<file path="src/rtl/adder_arb_pkg.sv">
`default_nettype none
// +----------------------------------------------------------------------+
// | adder_arb_pkg: shared types and widths for the adder arbiter slice    |
// | Revision: 1.0                                                         |
// +----------------------------------------------------------------------+
package adder_arb_pkg;

  localparam int ADD_W = 32;
  localparam int CNT_W = 16;

  typedef enum logic [1:0] {
    IDLE = 2'd0,
    EXEC = 2'd1,
    RESP = 2'd2
  } state_t;

endpackage
`default_nettype wire

</file>
<file path="src/rtl/adder.sv">
`default_nettype none
// +----------------------------------------------------------------------+
// | adder: reference ripple-carry adder                                   |
// | Revision: 1.0                                                         |
// +----------------------------------------------------------------------+
module adder #(
  parameter int W = 32
) (
  input  logic [W-1:0] a,
  input  logic [W-1:0] b,
  input  logic         cin,
  output logic [W-1:0] sum,
  output logic         cout
);

  logic [W:0] w_c;

  assign w_c[0] = cin;

  generate
    for (genvar g = 0; g < W; g++) begin : g_fa
      assign sum[g]   = a[g] ^ b[g] ^ w_c[g];
      assign w_c[g+1] = (a[g] & b[g]) | (w_c[g] & (a[g] ^ b[g]));
    end
  endgenerate

  assign cout = w_c[W];

endmodule
`default_nettype wire

</file>
<file path="src/rtl/adder_arb_rr_arbiter.sv">
`default_nettype none
// +----------------------------------------------------------------------+
// | rr_arbiter: combinational round-robin grant, search from last_grant+1 |
// | Revision: 1.0                                                         |
// +----------------------------------------------------------------------+
module rr_arbiter #(
  parameter int N_REQ = 4
) (
  input  logic [N_REQ-1:0]         req,
  input  logic [$clog2(N_REQ)-1:0] last_grant,
  output logic [N_REQ-1:0]         grant
);

  localparam int IDX_W = $clog2(N_REQ);

  int   w_idx;
  logic w_found;

  always_comb begin
    grant   = '0;
    w_found = 1'b0;
    w_idx   = 0;
    for (int k = 1; k <= N_REQ; k++) begin
      w_idx = int'(last_grant) + k;
      if (w_idx >= N_REQ) w_idx = w_idx - N_REQ;
      if (!w_found && req[w_idx[IDX_W-1:0]]) begin
        grant[w_idx[IDX_W-1:0]] = 1'b1;
        w_found                 = 1'b1;
      end
    end
  end

endmodule
`default_nettype wire

</file>
<file path="src/rtl/csa32.sv">
`default_nettype none
// +----------------------------------------------------------------------+
// | csa32: 32-bit carry-select adder, 4-bit blocks                        |
// | Revision: 1.0                                                         |
// +----------------------------------------------------------------------+
module csa32 (
  input  logic [31:0] a,
  input  logic [31:0] b,
  input  logic        cin,
  output logic [31:0] sum,
  output logic        cout
);

  localparam int BLK  = 4;
  localparam int NBLK = 32 / BLK;

  logic [NBLK:0] w_c;

  assign w_c[0] = cin;

  generate
    for (genvar g = 0; g < NBLK; g++) begin : g_blk
      logic [BLK:0] w_s0;
      logic [BLK:0] w_s1;
      // Both carry-in cases are precomputed; the incoming carry only selects.
      assign w_s0 = {1'b0, a[g*BLK +: BLK]} + {1'b0, b[g*BLK +: BLK]};
      assign w_s1 = w_s0 + {{BLK{1'b0}}, 1'b1};
      assign sum[g*BLK +: BLK] = w_c[g] ? w_s1[BLK-1:0] : w_s0[BLK-1:0];
      assign w_c[g+1]          = w_c[g] ? w_s1[BLK]     : w_s0[BLK];
    end
  endgenerate

  assign cout = w_c[NBLK];

endmodule
`default_nettype wire

</file>
<file path="src/rtl/adder_arb.sv">
`default_nettype none
// +----------------------------------------------------------------------+
// | adder_arb: round-robin sharing of one csa32 between N_REQ requesters. |
// | Optional ADDER_ARB_CHECK_EN adds a ripple reference and sticky check. |
// | Revision: 1.0                                                         |
// +----------------------------------------------------------------------+
module adder_arb
  import adder_arb_pkg::*;
#(
  parameter int N_REQ = 4
) (
  input  logic                   clk,
  input  logic                   rst_n,
  input  logic [N_REQ-1:0]       req_valid,
  output logic [N_REQ-1:0]       req_ready,
  input  logic [N_REQ*ADD_W-1:0] req_a,
  input  logic [N_REQ*ADD_W-1:0] req_b,
  input  logic [N_REQ-1:0]       req_cin,
  output logic [N_REQ-1:0]       rsp_valid,
  input  logic [N_REQ-1:0]       rsp_ready,
  output logic [ADD_W-1:0]       rsp_sum,
  output logic                   rsp_cout,
  output logic [CNT_W-1:0]       op_cnt,
  output logic                   chk_err
);

  localparam int IDX_W = $clog2(N_REQ);

  state_t           r_state, w_next;
  logic [IDX_W-1:0] r_owner, r_last_grant, w_win_idx;
  logic [ADD_W-1:0] r_a, r_b, r_sum, w_sum, w_win_a, w_win_b;
  logic             r_cin, r_cout, w_cout, w_win_cin;
  logic [CNT_W-1:0] r_op_cnt;
  logic [N_REQ-1:0] w_grant;
  logic             w_req_fire, w_rsp_fire;

  rr_arbiter #(.N_REQ(N_REQ)) u_arb (
    .req       (req_valid),
    .last_grant(r_last_grant),
    .grant     (w_grant)
  );

  csa32 u_csa (
    .a   (r_a),
    .b   (r_b),
    .cin (r_cin),
    .sum (w_sum),
    .cout(w_cout)
  );

  // One-hot grant to index plus operand select.
  always_comb begin
    w_win_idx = '0;
    w_win_a   = '0;
    w_win_b   = '0;
    w_win_cin = 1'b0;
    for (int i = 0; i < N_REQ; i++) begin
      if (w_grant[i]) begin
        w_win_idx = IDX_W'(i);
        w_win_a   = req_a[i*ADD_W +: ADD_W];
        w_win_b   = req_b[i*ADD_W +: ADD_W];
        w_win_cin = req_cin[i];
      end
    end
  end

  assign w_req_fire = (r_state == IDLE) && (|w_grant);
  assign w_rsp_fire = (r_state == RESP) && rsp_ready[r_owner];

  always_ff @(posedge clk) begin
    if (!rst_n) r_state <= IDLE;
    else        r_state <= w_next;
  end

  always_comb begin
    w_next = r_state;
    case (r_state)
      IDLE:    if (w_req_fire) w_next = EXEC;
      EXEC:    w_next = RESP;
      RESP:    if (w_rsp_fire) w_next = IDLE;
      default: w_next = IDLE;
    endcase
  end

  always_comb begin
    req_ready = '0;
    rsp_valid = '0;
    if (r_state == IDLE) req_ready = w_grant;
    if (r_state == RESP) rsp_valid[r_owner] = 1'b1;
  end

  always_ff @(posedge clk) begin
    if (!rst_n) begin
      r_last_grant <= IDX_W'(N_REQ - 1);
      r_owner      <= '0;
      r_a          <= '0;
      r_b          <= '0;
      r_cin        <= 1'b0;
      r_sum        <= '0;
      r_cout       <= 1'b0;
      r_op_cnt     <= '0;
    end else begin
      if (w_req_fire) begin
        r_a          <= w_win_a;
        r_b          <= w_win_b;
        r_cin        <= w_win_cin;
        r_owner      <= w_win_idx;
        r_last_grant <= w_win_idx;
      end
      if (r_state == EXEC) begin
        r_sum  <= w_sum;
        r_cout <= w_cout;
      end
      if (w_rsp_fire) r_op_cnt <= r_op_cnt + CNT_W'(1);
    end
  end

  assign rsp_sum  = r_sum;
  assign rsp_cout = r_cout;
  assign op_cnt   = r_op_cnt;

`ifdef ADDER_ARB_CHECK_EN
  logic [ADD_W-1:0] w_ref_sum;
  logic             w_ref_cout;
  logic             r_chk_err;

  adder #(.W(ADD_W)) u_ref (
    .a   (r_a),
    .b   (r_b),
    .cin (r_cin),
    .sum (w_ref_sum),
    .cout(w_ref_cout)
  );

  always_ff @(posedge clk) begin
    if (!rst_n)
      r_chk_err <= 1'b0;
    else if ((r_state == EXEC) && ({w_ref_cout, w_ref_sum} != {w_cout, w_sum}))
      r_chk_err <= 1'b1;
  end

  assign chk_err = r_chk_err;
`else
  assign chk_err = 1'b0;
`endif

endmodule
`default_nettype wire

</file>
<file path="config.mk">
export PLATFORM = asap7
export DESIGN_NAME = adder_arb
export DESIGN_NICKNAME = d
export VERILOG_FILES = /design/src/rtl/adder_arb_pkg.sv /design/src/rtl/adder.sv /design/src/rtl/adder_arb_rr_arbiter.sv /design/src/rtl/csa32.sv /design/src/rtl/adder_arb.sv
export SDC_FILE = /design/constraint.sdc
export NUM_CORES = 1
export LEC_CHECK = 0
export BUFFER_PORTS_ARGS = -buffer_cell BUFx4_ASAP7_75t_R
export CORE_ASPECT_RATIO = 2
export CORE_MARGIN = 1
export CORE_UTILIZATION = 55
export CORNER = TC
export DETAILED_ROUTE_END_ITERATION = 7
export GPL_ROUTABILITY_DRIVEN = 0
export GPL_TIMING_DRIVEN = 0
export PLACE_DENSITY = 0.95
export SETUP_SLACK_MARGIN = 20.0
export SLEW_MARGIN = 40
export SYNTH_ARGS = -nofsm -noshare
export SYNTH_HDL_FRONTEND = slang
export SYNTH_SLANG_ARGS = --single-unit
</file>
<file path="constraint.sdc">
# times in ps, capacitances in fF
create_clock -name clk -period 1080 [get_ports clk]
set_input_delay 162 -clock clk [delete_from_list [all_inputs] [get_ports clk]]
set_output_delay 162 -clock clk [all_outputs]
set_load 1 [all_outputs]
</file>
==> results of run 1 <==
## power groups by stage
stage          Sequential [mW]  Combinational (mW)  Clock [mW]
6_report                 0.182               0.212       0.172
5_1_grt                  0.183               0.220       0.175
4_1_cts                  0.182               0.211       0.172
3_5_place_dp             0.185               0.210           0
3_3_place_gp             0.185               0.207           0
2_1_floorplan            0.183               0.154           0
## logic make-up after synthesis
| logic type | Yosys count | share of synthesized area, % |
|---|---|---|
| other cells | 1 | 0.0406 |
| compound gates | 280 | 31.5 |
| fa+ha+maj | 29 | 5.02 |
| xor+xnor | 45 | 6.71 |
| simple gates | 193 | 16.0 |
| buf+inv | 157 | 8.26 |
| flops | 120 | 32.5 |
## per-stage QoR
step	utilization [%]	setup WS [ps]	area, sq um	total power, mW	hold slack [ps]
2_1_floorplan	-	537	108	0.337	66.4
3_3_place_gp	75.0	504	145	0.392	68.5
3_5_place_dp	75.0	494	145	0.395	69.1
4_1_cts	78.2	495	152	0.564	69.1
5_1_grt	78.2	476	152	0.578	71.1
6_report	78.2	491	152	0.566	69.5
## worst max-delay path by stage
| stage | from | to | slack (ps) |
|---|---|---|---|
| 2_1_floorplan | r_a[4]$_SDFFE_PN0P_ | rsp_sum[29]$_SDFFE_PN0P_ | 537 |
| 3_3_place_gp | r_a[4]$_SDFFE_PN0P_ | rsp_sum[29]$_SDFFE_PN0P_ | 504 |
| 3_5_place_dp | r_a[4]$_SDFFE_PN0P_ | rsp_sum[29]$_SDFFE_PN0P_ | 494 |
| 4_1_cts | r_b[4]$_SDFFE_PN0P_ | rsp_sum[29]$_SDFFE_PN0P_ | 495 |
| 5_1_grt | r_b[4]$_SDFFE_PN0P_ | rsp_sum[29]$_SDFFE_PN0P_ | 476 |
| 6_report | r_b[4]$_SDFFE_PN0P_ | rsp_sum[29]$_SDFFE_PN0P_ | 491 |
## state kept, by name, indices dropped and copies added (netlist names)
name / cells
rsp_cout: 1
r_owner: 2
op_cnt: 16
r_cin: 1
r_state: 2
rsp_sum: 32
r_b: 32
r_last_grant: 2
r_a: 32
## layout by cell type, fill, tap and decap left out, drive strengths merged, types with 2 or more instances in the layout
| cell type | synthesis | final |
|---|---|---|
| AO21 | 93 | 93 |
| OR2 | 12 | 12 |
| XNOR2 | 17 | 17 |
| AOI221 | 2 | 2 |
| AND2 | 18 | 18 |
| OA21 | 12 | 12 |
| AOI211 | 2 | 2 |
| AO222 | 65 | 65 |
| OAI21 | 4 | 4 |
| OR4 | 3 | 3 |
| XOR2 | 28 | 28 |
| OR3 | 19 | 19 |
| NOR2 | 8 | 8 |
| AOI21 | 3 | 3 |
| FA | 22 | 22 |
| AND3 | 31 | 31 |
| AND5 | 2 | 2 |
| AO22 | 2 | 2 |
| AND4 | 5 | 5 |
| NAND2 | 91 | 91 |
| OR5 | 2 | 2 |
| MAJ | 7 | 7 |
| DFFHQN | 120 | 120 |
| INV | 90 | 96 |
| OA211 | 95 | 95 |
| BUF | 67 | 418 |
## layout make-up
cell class / instances / share of cell area, %
Clock inverter: 6 / 0.308
Tap cell: 146 / 2.81
Sequential cell: 120 / 23.1
Timing Repair Buffer: 326 / 22.0
Multi-Input combinational cell: 547 / 42.1
Tie cell: 1 / 0.0289
Clock buffer: 25 / 3.80
Buffer: 67 / 3.28
Inverter: 90 / 2.60
## routing by layer
| layer | vias to the layer above | share of wire [%] | GRT usage [%] |
|---|---|---|---|
| M7 | - | 0 | 0 |
| M6 | 0 | 0 | 0 |
| M5 | 0 | 6.0 | 6.31 |
| M4 | 165 | 15 | 8.91 |
| M3 | 934 | 52 | 33.0 |
| M2 | 5075 | 27 | 25.6 |
| M1 | 3641 | - | - |
## worst max-delay path, stage by stage, from the launching register on
cell      delay (ps)
DFFHQNx1          74
OR2x2             34
MAJx2             31
MAJx2             31
FAx1              55
AND4x1            43
AND4x1            38
OA211x2           40
AOI221x1          36
OAI21x1           34
AO21x1            37
AO21x1            30
BUFx3             28
AND5x1            42
AO221x1           21
==> impl_results.md, run 1 <==
- Max Root-Sink Buffers: 2
- Comb pwr share: 37.5%
- Cells after Synth: 825
- Final std cells w/o fill: 1328
- Post-CTS Setup Bufs: 0
- CTS sink count: 120
- Starting Density: 55.6%
- Worst hold path endpoint: op_cnt[3]$_SDFFE_PN0P_
- Post-synth top area cell: DFFHQNx1
- Post-synthesis net count: about 1100
- Top-count cell post-synth: DFFHQNx1
- Placed Cells: 1297
- P_sw: approximately 170 uW
- Setup crit start kind: register
- Post-Syn Area: 108 sq um
- H-tree levels: 4
- Area grow syn2layout: 40.6%
- Die Area: 259 sq um
- Setup_tns: 0 ps
- Unrepaired setup endpoints after global routing: false
- CTS tree: done
- Placed wire-length estimate: 2810 um
- Maxcap violations: 0
- Post-synthesis sequential area ratio: 32.5%
- Pwr dens: 3730 mW/mm^2
- CTS hold repair buffers: 0
- Sequential share of power: 32.1%
- Final #Nets: 1462
- Wire per inst: between 2 and 2.5 um
- Worst EP required: 1152 ps
- Period minus WS final: around 590 ps
- M3 WL: 1690 um
- YS warnings: 1
- Top Ports: 328
- DR vias: 9815
- Chip Width: 11.9 um
- Clock power share: between 30% and 40%
- Sequential cell area: around 35 sq um
- TritonCTS Buffers: 17
- Clk Latency, worst-skew pair: 84 ps
- R2r setup slk: 491 ps
- Hold Path Depth: 2
- P_int: around 400 uW
- DR vias/cell: 7.39
- Root buf cell: BUFx4
- First-pass GRT wire length: ~4900 um
- Final WL: 3270 um
- Filler cells: between 800 and 900
- Vias in the first global route: ~9500
- FFs w/ async S/R, synth: 0%
- M4 wire len: ~500 um
- Routed Antenna Nets: 0
- Antenna cells: 0
- Die height: 21.8 um
- #FFs+latches synth: 120
- Slew Limit Fails: 0
- Final Cycle Share: a little over half
- Largest net degree at the start of global routing: 17
- Post-synth top area share: 32.5%
- Clk pin slew, worst setup/hold paths: 15 ps
- CP Capture Type: register
- 1st-pass router iterations: 4
- Leakage: 141 nW
- Netlist cell types: 36
- Post-synth top flop: DFFHQNx1
- CP max FO: 8
- Buffers on Ports: 326
- Reg2reg start: r_b[4]$_SDFFE_PN0P_
- Worst hold start: op_cnt[3]$_SDFFE_PN0P_
- DRT iter0 DRCs: 323
- DRC: 0
- Status: finished clean
- Hold Crit Class: reg -> reg
- Worst-Margin Slew: roughly 100 ps
- Crit path kind: reg -> reg
- Grt ovf: 0
- Max transition margin: 67.3%
- Clk_skew: ~5.7 ps
- Fmax: 1.70 GHz
- Commonest cells in the netlist: 120 x DFFHQNx1, 95 x OA211x2, 93 x AO21x1
- Fraction of layout cells with a size suffix above 1: about 57%
- Multi-input logic area: ~64 sq um
- # rows: 73
- Total routing usage reported by global routing: between 15 and 20%
- Sw frac: 29.2%
- Worst Path Arrival: 660 ps
- R2R depth: 14
- Finish-stage setup viols: 0
- Post-cts resize count: 0
- Max IR drop VDD: 1880 uV
- Top cells by area, synth: DFFHQNx1 32%, AO222x2 11%, OA211x2 10%, AO21x1 7.5%, NAND2x1 7.4%
- Crit Reg-Reg Endpoint: rsp_sum[29]$_SDFFE_PN0P_
- Core Area: 194 sq um
- M2 WL: 887 um
- Final Hold Fails: 0
- Syn_area_per_cell: 0.131 sq um
(Power assumes the default switching activity.)
==> inputs of run 2 (changes only) <==
- ABC_AREA: default -> 1
- CORE_UTILIZATION: 55 -> 48
- PLACE_DENSITY: 0.95 -> 0.88
- clock period: 1080 -> 470 ps (I/O delays scaled with it)
==> run 2 against run 1 <==
  * The run now ends with setup timing unresolved
  * Register-to-register slack lost 500 ps
  * Cell area grew 19%
  * Worst hold slack lost 23 ps
  * Total power grew to 5.6 times the previous value
  * Sequential cell count is the same
  * Critical endpoint is now rsp_sum[31]$_SDFFE_PN0P_
  * Largest power group unchanged
==> impl_results.md, run 2 <==
- Worst hold path endpoint: r_b[0]$_SDFFE_PN0P_ (was op_cnt[3]$_SDFFE_PN0P_)
- Antenna cells: 0 (unchanged)
- CTS sink count: 120 (unchanged)
- Slew Limit Fails: 0 (unchanged)
- H-tree levels: 4 (unchanged)
- Root buf cell: BUFx8 (was BUFx4)
- Die Area: 334 sq um (was 259 sq um)
- Status: finished, violations left (was finished clean)
- Max Root-Sink Buffers: 2 (unchanged)
- Filler cells: 1215 (was 891)
- Clk pin slew, worst setup/hold paths: 14 ps (was 15 ps)
- Post-synthesis sequential area ratio: 27.9% (was 32.5%)
- Post-synthesis net count: 1396 (was 1117)
- Final #Nets: 1807 (was 1462)
- Cells after Synth: 1104 (was 825)
- Final Hold Fails: 0 (unchanged)
- CTS tree: done (unchanged)
- Max transition margin: 69.2% (was 67.3%)
- Vias in the first global route: 11216 (was 9460)
- Worst-Margin Slew: 98.6 ps (was 105 ps)
- Syn_area_per_cell: 0.114 sq um (was 0.131 sq um)
- Final std cells w/o fill: 1696 (was 1328)
- Worst setup margin: -4.33 ps (was 491 ps)
- P_sw: 1.29 mW (was 165 uW)
- Reg2reg start: r_a[5]$_SDFFE_PN0P_ (was r_b[4]$_SDFFE_PN0P_)
- Finished Cell Area: 180 sq um (was 152 sq um)
- Final Cycle Share: 101% (was 54.5%)
- Worst Path Arrival: 541 ps (was 660 ps)
- M3 Track Usage GR: 31.5% (was 33.0%)
- M4 Use GR: 4.92% (was 8.91%)
- Post-Route Utilization: 69.7% (was 78.2%)
- Buffers on Ports: 326 (unchanged)
- FFs w/ async S/R, synth: 0% (unchanged)
- DR vias/cell: 6.71 (was 7.39)
- XOR/XNOR Fraction of Synth Area: 3.58% (was 6.71%)
- DP Area: 164 sq um (was 145 sq um)
- R2r setup slk: -4 ps (was 491 ps)
- Worst hold start: req_b[96] (was op_cnt[3]$_SDFFE_PN0P_)
- # rows: 84 (was 73)
- Largest net degree at the start of global routing: 17 (unchanged)
- Leakage: 171 nW (was 141 nW)
- Pre-CTS setup slack: -43.0 ps (was 494 ps)
- Top cells by area, synth: DFFHQNx1 28%, INVx1 8.5%, AOI22x1 7.6%, OA22x2 7.6%, AO21x1 7.5% (was DFFHQNx1 32%, AO222x2 11%, OA211x2 10%, AO21x1 7.5%, NAND2x1 7.4%)
- Unrepaired setup endpoints after global routing: true (was false)
- CP Capture Type: register (unchanged)
- Grt ovf: 0 (unchanged)
- Netlist cell types: 35 (was 36)
- Finish-stage setup viols: 14 (was 0)
- DRT iter0 DRCs: 172 (was 323)
- Post-synth top area share: 27.9% (was 32.5%)
- Die height: 24.9 um (was 21.8 um)
- P_int: 1.89 mW (was 401 uW)
- Pwr dens: 17700 mW/mm^2 (was 3730 mW/mm^2)
- Total routing usage reported by global routing: 13.6% (was 15.2%)
- Chip Width: 13.4 um (was 11.9 um)
- Clock power share: 13.8% (was 30.4%)
- R2R depth: 16 (was 14)
- Simple-Gate Fraction of Synth Area: 20.0% (was 16.0%)
- CTS hold repair buffers: 0 (unchanged)
- Core Area: 258 sq um (was 194 sq um)
- Max IR drop VDD: 6090 uV (was 1880 uV)
- Setup crit start kind: register (unchanged)
- DRC: 0 (unchanged)
- Hold Crit Class: in -> reg (was reg -> reg)
- Crit Reg-Reg Endpoint: rsp_sum[31]$_SDFFE_PN0P_ (was rsp_sum[29]$_SDFFE_PN0P_)
- Placed Cells: 1598 (was 1297)
- Area grow syn2layout: 43.5% (was 40.6%)
- Worst EP required: 536 ps (was 1152 ps)
- First-pass GRT wire length: 5650 um (was 4870 um)
- YS warnings: 1 (unchanged)
- Top Ports: 328 (unchanged)
- Final WL: 3900 um (was 3270 um)
- #FFs+latches synth: 120 (unchanged)
- Starting Density: 48.6% (was 55.6%)
- Setup_tns: -35.6 ps (was 0 ps)
- Fraction of layout cells with a size suffix above 1: 45.8% (was 57.4%)
- Sw frac: 40.4% (was 29.2%)
- Largest family of logic cells by synthesized area: compound AO/OA/AOI/OAI gates (unchanged)
- CP max FO: 5 (was 8)
- Post-Syn Area: 125 sq um (was 108 sq um)
- Clk_skew: 6.83 ps (was 5.75 ps)
- Adder-cell share of the synthesized area: 3.89% (was 5.02%)
- Placed wire-length estimate: 3100 um (was 2810 um)
- DR vias: 11387 (was 9815)
- TritonCTS Buffers: 17 (unchanged)
- Failing checks: setup timing
- Post-synth top flop: DFFHQNx1 (unchanged)
- Clk Latency, worst-skew pair: 78 ps (was 84 ps)
- Maxcap violations: 0 (unchanged)
- Post-synth top area cell: DFFHQNx1 (unchanged)
- Commonest cells in the netlist: 244 x INVx1, 120 x DFFHQNx1, 107 x AO21x1 (was 120 x DFFHQNx1, 95 x OA211x2, 93 x AO21x1)
- Routed Antenna Nets: 0 (unchanged)
- Period minus WS final: 474 ps (was 589 ps)
- Wire per inst: 2.30 um (was 2.46 um)
- Fmax: 2.11 GHz (was 1.70 GHz)
- M2 Usage GRT: 23.5% (was 25.6%)
- Post-synthesis compound-gate area fraction: 31.8% (was 31.5%)
- 1st-pass router iterations: 4 (unchanged)
- Most frequent cells in the layout: 323 x BUFx4, 241 x INVx1, 117 x DFFHQNx1 (was 327 x BUFx4, 120 x DFFHQNx1, 95 x OA211x2)
- Top-count cell post-synth: INVx1 (was DFFHQNx1)
- Commonest non-fill, non-tap cell in the layout: BUFx4 (unchanged)
- Sequential share of power: 18.2% (was 32.1%)
- Hold Path Depth: 4 (was 2)
- Grt peak-use layer: M3 (unchanged)
- Comb pwr share: 68.0% (was 37.5%)
- Crit path kind: reg -> reg (unchanged)
## run 2: metal layers
metal  vias to the layer above  wire length (um)  share of wire, %
M7                           -                 0                 0
M6                           0                 0                 0
M5                           2               250               6.4
M4                         212               433                11
M3                         861              2090                54
M2                        5933              1120                29
M1                        4379                 -                 -
## run 2: cell families after synthesis
| kind of cell | count (synthesis) |
|---|---|
| XOR/XNOR | 28 |
| adder cells (fa/ha/maj) | 25 |
| AND/OR/NAND/NOR | 277 |
| flip-flops | 120 |
| other | 1 |
| buffers and inverters | 312 |
| AO/OA/AOI/OAI | 341 |
## run 2: layout make-up
class	count	area [sq um]	area share (%)
Multi-Input combinational cell	671	75.2	41.7
Timing Repair Buffer	393	40.5	22.5
Sequential cell	120	35.0	19.5
Inverter	250	11.2	6.19
Clock buffer	27	6.65	3.69
Buffer	61	6.25	3.47
Tap cell	168	4.90	2.72
Clock inverter	5	0.365	0.202
Tie cell	1	0.0437	0.0243
## run 2: critical path, cell delays in order (launching register included)
cell and delay [ps]:
DFFHQNx1 68, NOR2x1 24, AOI21x1 19, MAJx2 29, FAx1 61, INVx1 29
NOR3x1 22, AOI21x1 20, OAI21x1 17, AOI21x1 27, OAI21x1 19, AOI21x1 33
INVx2 20, AOI21x1 25, NAND2x1 16, NAND2x1 18, AOI21x1 11
## run 2: timing repair
action,4_1_cts,5_1_grt
setup endpoints to repair,90,84
pin swaps,18,35
endpoints found under the hold margin,0,0
resized for setup,33,61
setup buffers,46,16
gates cloned,1,4
## run 2: power by group through the flow
stage                     registers (mW)  logic, mW  clock network [mW]
after global routing               0.584       2.23               0.451
after global placement             0.591       1.77                   0
after detailed placement           0.594       1.78                   0
after CTS                          0.576       1.94               0.440
after floorplan                    0.582       1.44                   0
final                              0.579       2.16               0.440
## run 2: metrics by stage
step / power (mW) / hold WS (ps)
5_1_grt: 3.26 / 45.2
6_report: 3.18 / 46.3
2_1_floorplan: 2.03 / 55.5
3_5_place_dp: 2.38 / 59.8
3_3_place_gp: 2.36 / 57.6
4_1_cts: 2.95 / 45.3
## run 2: worst max-delay path by stage
stage	startpoint	end	slack [ps]	depth (start not counted)
finish	r_a[5]$_SDFFE_PN0P_	rsp_sum[31]$_SDFFE_PN0P_	-4	16
global route	r_a[1]$_SDFFE_PN0P_	rsp_sum[31]$_SDFFE_PN0P_	-19	17
global placement	r_a[0]$_SDFFE_PN0P_	rsp_sum[25]$_SDFFE_PN0P_	-33	15
CTS	r_last_grant[0]$_SDFFE_PN1P_	req_ready[0]	8	14
detailed placement	r_a[1]$_SDFFE_PN0P_	rsp_sum[25]$_SDFFE_PN0P_	-43	15
floorplan	r_a[1]$_SDFFE_PN0P_	rsp_sum[28]$_SDFFE_PN0P_	2	14
==> inputs of run 3 (changes only) <==
- CELL_PAD_IN_SITES_DETAIL_PLACEMENT: default -> 1
- CELL_PAD_IN_SITES_GLOBAL_PLACEMENT: default -> 1
- CORE_UTILIZATION: 48 -> 35
- PLACE_DENSITY: 0.88 -> 0.86
==> run 3 against run 2 <==
  * The run still ends with setup timing unresolved
  * Via count is the same
  * Die area increased by 33%
  * First-iteration DRC count rose by 5.2%
  * Largest power group unchanged
  * Total power grew 9.3%
  * Worst setup slack worse by 4.7 ps
  * Combinational power up 10%
  * Sequential share of layout area fell by 0.63 points
  * Register-to-register slack worse by 5 ps
  * Sequential power is essentially flat
==> impl_results.md, run 3 (synthesis gave the netlist of run 2 again) <==
- Final #Nets: 1808 (was 1807)
- Leakage: 179 nW (was 171 nW)
- DRC: 0 (unchanged)
- Worst-Margin Slew: 103 ps (was 98.6 ps)
- Buffers on Ports: 326 (unchanged)
- Finished Cell Area: 186 sq um (was 180 sq um)
- 1st-pass router iterations: 4 (unchanged)
- Clk Latency, worst-skew pair: 80 ps (was 78 ps)
- Final WL: 4510 um (was 3900 um)
- CP top delay family: buffers and inverters (was compound AO/OA/AOI/OAI gates)
- DP Area: 164 sq um (about the same)
- Levels on crit path: 19 (was 16)
- M4 wire len: 494 um (was 433 um)
- DRT iter0 DRCs: 181 (was 172)
- Final Cycle Share: 102% (was 101%)
- Status: finished, violations left (unchanged)
- Filler cells: 2472 (was 1215)
- Fraction of layout cells with a size suffix above 1: 47.0% (was 45.8%)
- Failing checks: setup timing (unchanged)
- TritonCTS Buffers: 17 (unchanged)
- Commonest non-fill, non-tap cell in the layout: BUFx4 (unchanged)
- Multi-input logic area: 76.9 sq um (was 75.2 sq um)
- Reg2reg start: r_last_grant[0]$_SDFFE_PN1P_ (was r_a[5]$_SDFFE_PN0P_)
- Routed Antenna Nets: 0 (unchanged)
- Wire per inst: 2.62 um (was 2.30 um)
- DR vias: 11387 (unchanged)
- CP Capture Type: register (unchanged)
- Area grow syn2layout: 48.3% (was 43.5%)
- M2 WL: 1330 um (was 1120 um)
- Fmax: 2.09 GHz (was 2.11 GHz)
- Finish-stage setup viols: 32 (was 14)
- Die height: 28.8 um (was 24.9 um)
- Slowest stage delay, CP: 59 ps (was 68 ps)
- H-tree levels: 4 (unchanged)
- R2R depth: 19 (was 16)
- DR vias/cell: 6.60 (was 6.71)
- Max IR drop VDD: 6390 uV (was 6090 uV)
- Most frequent cells in the layout: 322 x BUFx4, 240 x INVx1, 117 x DFFHQNx1 (was 323 x BUFx4, 241 x INVx1, 117 x DFFHQNx1)
- Worst Path Arrival: 543 ps (was 541 ps)
- Die Area: 443 sq um (was 334 sq um)
- Top Ports: 328 (unchanged)
- Root buf cell: BUFx8 (unchanged)
- Pwr dens: 18700 mW/mm^2 (was 17700 mW/mm^2)
- Starting Density: 35.6% (was 48.6%)
- Worst path bufs/invs: 8 (was 2)
- CTS sink count: 120 (unchanged)
- Crit path kind: reg -> reg (unchanged)
- Max Root-Sink Buffers: 2 (unchanged)
- Core Area: 353 sq um (was 258 sq um)
- Clk_skew: 7.40 ps (was 6.83 ps)
- CP max FO: 6 (was 5)
- First-pass GRT wire length: 6300 um (was 5650 um)
- Clk pin slew, worst setup/hold paths: 13 ps (was 14 ps)
- Chip Width: 15.4 um (was 13.4 um)
- Slew Limit Fails: 0 (unchanged)
- # rows: 98 (was 84)
- Total routing usage reported by global routing: 11.8% (was 13.6%)
- M3 WL: 2410 um (was 2090 um)
- Worst setup margin: -8.99 ps (was -4.33 ps)
- Sequential cell area: 35.0 sq um (unchanged)
- Max transition margin: 68.0% (was 69.2%)
- Maxcap violations: 0 (unchanged)
- Worst path slowest cell: DFFHQNx1 (unchanged)
- Grt ovf: 0 (unchanged)
- CP startpoint: r_last_grant[0]$_SDFFE_PN1P_ (was r_a[5]$_SDFFE_PN0P_)
- Largest net degree at the start of global routing: 17 (unchanged)
- Final Hold Fails: 0 (unchanged)
- R2r setup slk: -9 ps (was -4 ps)
- Setup_tns: -90.2 ps (was -35.6 ps)
- Crit-path cells: BUFx6f > INVx6 > NOR2x2 > NOR2x2 > BUFx3 > AO21x2 > INVx2 > AND2x4 > NAND2x2 > OR3x1 > AND2x4 > BUFx6f > AND2x4 > AOI21x1 > INVx3 > BUFx6f > BUFx12f > AO21x1 > NOR2x2 (was NOR2x1 > AOI21x1 > MAJx2 > FAx1 > INVx1 > NOR3x1 > AOI21x1 > OAI21x1 > AOI21x1 > OAI21x1 > AOI21x1 > INVx2 > AOI21x1 > NAND2x1 > NAND2x1 > AOI21x1)
- Unrepaired setup endpoints after global routing: true (unchanged)
- CTS tree: done (unchanged)
- Worst EP required: 534 ps (was 536 ps)
- Placed wire-length estimate: 3520 um (was 3100 um)
- Vias in the first global route: 11551 (was 11216)
- Antenna cells: 0 (unchanged)
- Setup crit start kind: register (unchanged)
- Worst setup path end: r_a[24]$_SDFFE_PN0P_ (was rsp_sum[31]$_SDFFE_PN0P_)
- Crit Reg-Reg Endpoint: r_a[24]$_SDFFE_PN0P_ (was rsp_sum[31]$_SDFFE_PN0P_)
- Period minus WS final: 479 ps (was 474 ps)
- Hold Crit Class: in -> reg (unchanged)
## run 3: cell count changes in the layout (fill, tap and decap cells not counted), sizes merged
cell and change:
BUF -2, INV +3
## run 3: area by class of cell
class	instances	area share, %
clock buffers	24	4.08
multi-input cells	671	41.3
flip-flops and latches	120	18.8
clock inverters	8	0.408
repair buffers	394	22.2
tie cells	1	0.0235
well taps	196	3.07
inverters	250	6.03
plain buffers	61	4.07
## run 3: repair_timing
action,CTS,global route
pin swaps,30,38
gates cloned,3,7
hold buffers,0,0
endpoints found under the setup margin,91,87
resized for setup,97,64
setup buffers,42,16
## run 3: how the worst min path moves through the flow
stage / cells after the start / endpoint / startpoint
after detailed placement: 1 / op_cnt[1]$_SDFFE_PN0P_ / op_cnt[1]$_SDFFE_PN0P_
after global placement: 1 / op_cnt[1]$_SDFFE_PN0P_ / op_cnt[1]$_SDFFE_PN0P_
final: 4 / r_b[29]$_SDFFE_PN0P_ / req_b[93]
after global routing: 4 / r_a[1]$_SDFFE_PN0P_ / req_a[97]
after CTS: 4 / r_b[23]$_SDFFE_PN0P_ / req_b[87]
after floorplan: 1 / op_cnt[1]$_SDFFE_PN0P_ / op_cnt[1]$_SDFFE_PN0P_
## run 3: worst reg2reg max path, stage delays in order, from the launching register on
cell and delay [ps]:
DFFHQNx1 59, BUFx6f 28, INVx6 11, NOR2x2 15, NOR2x2 15, BUFx3 21
AO21x2 27, INVx2 11, AND2x4 21, NAND2x2 10, OR3x1 32, AND2x4 24
BUFx6f 19, AND2x4 18, AOI21x1 29, INVx3 28, BUFx6f 31, BUFx12f 22
AO21x1 31, NOR2x2 13
## run 3: power by group
group / switching [mW] / total, mW / internal [mW]
clock network: 0.163 / 0.519 / 0.355
registers: 0.0832 / 0.581 / 0.498
logic: 1.14 / 2.38 / 1.24
total: 1.39 / 3.48 / 2.09
## run 3: layer usage
| metal | vias up | share of wire (%) | GRT usage, % |
|---|---|---|---|
| M7 | - | 0 | 0 |
| M6 | 4 | 0 | 0 |
| M5 | 4 | 6.1 | 4.45 |
| M4 | 203 | 11 | 5.16 |
| M3 | 735 | 54 | 26.6 |
| M2 | 6062 | 29 | 20.6 |
| M1 | 4379 | - | - |
## run 3: metrics by stage
stage / power [mW] / instances / utilization (%) / setup WS (ps) / hold WS, ps
final: 3.48 / 1725 / 52.7 / -8.99 / 44.8
after CTS: 3.23 / 1703 / 51.3 / -1.39 / 41.8
after global routing: 3.57 / 1725 / 52.7 / -22.8 / 42.7
after detailed placement: 2.41 / 1626 / 46.6 / -50.3 / 58.6
after global placement: 2.39 / 1626 / 46.6 / -40.2 / 57.7
after floorplan: 2.03 / 1104 / - / 1.86 / 55.5
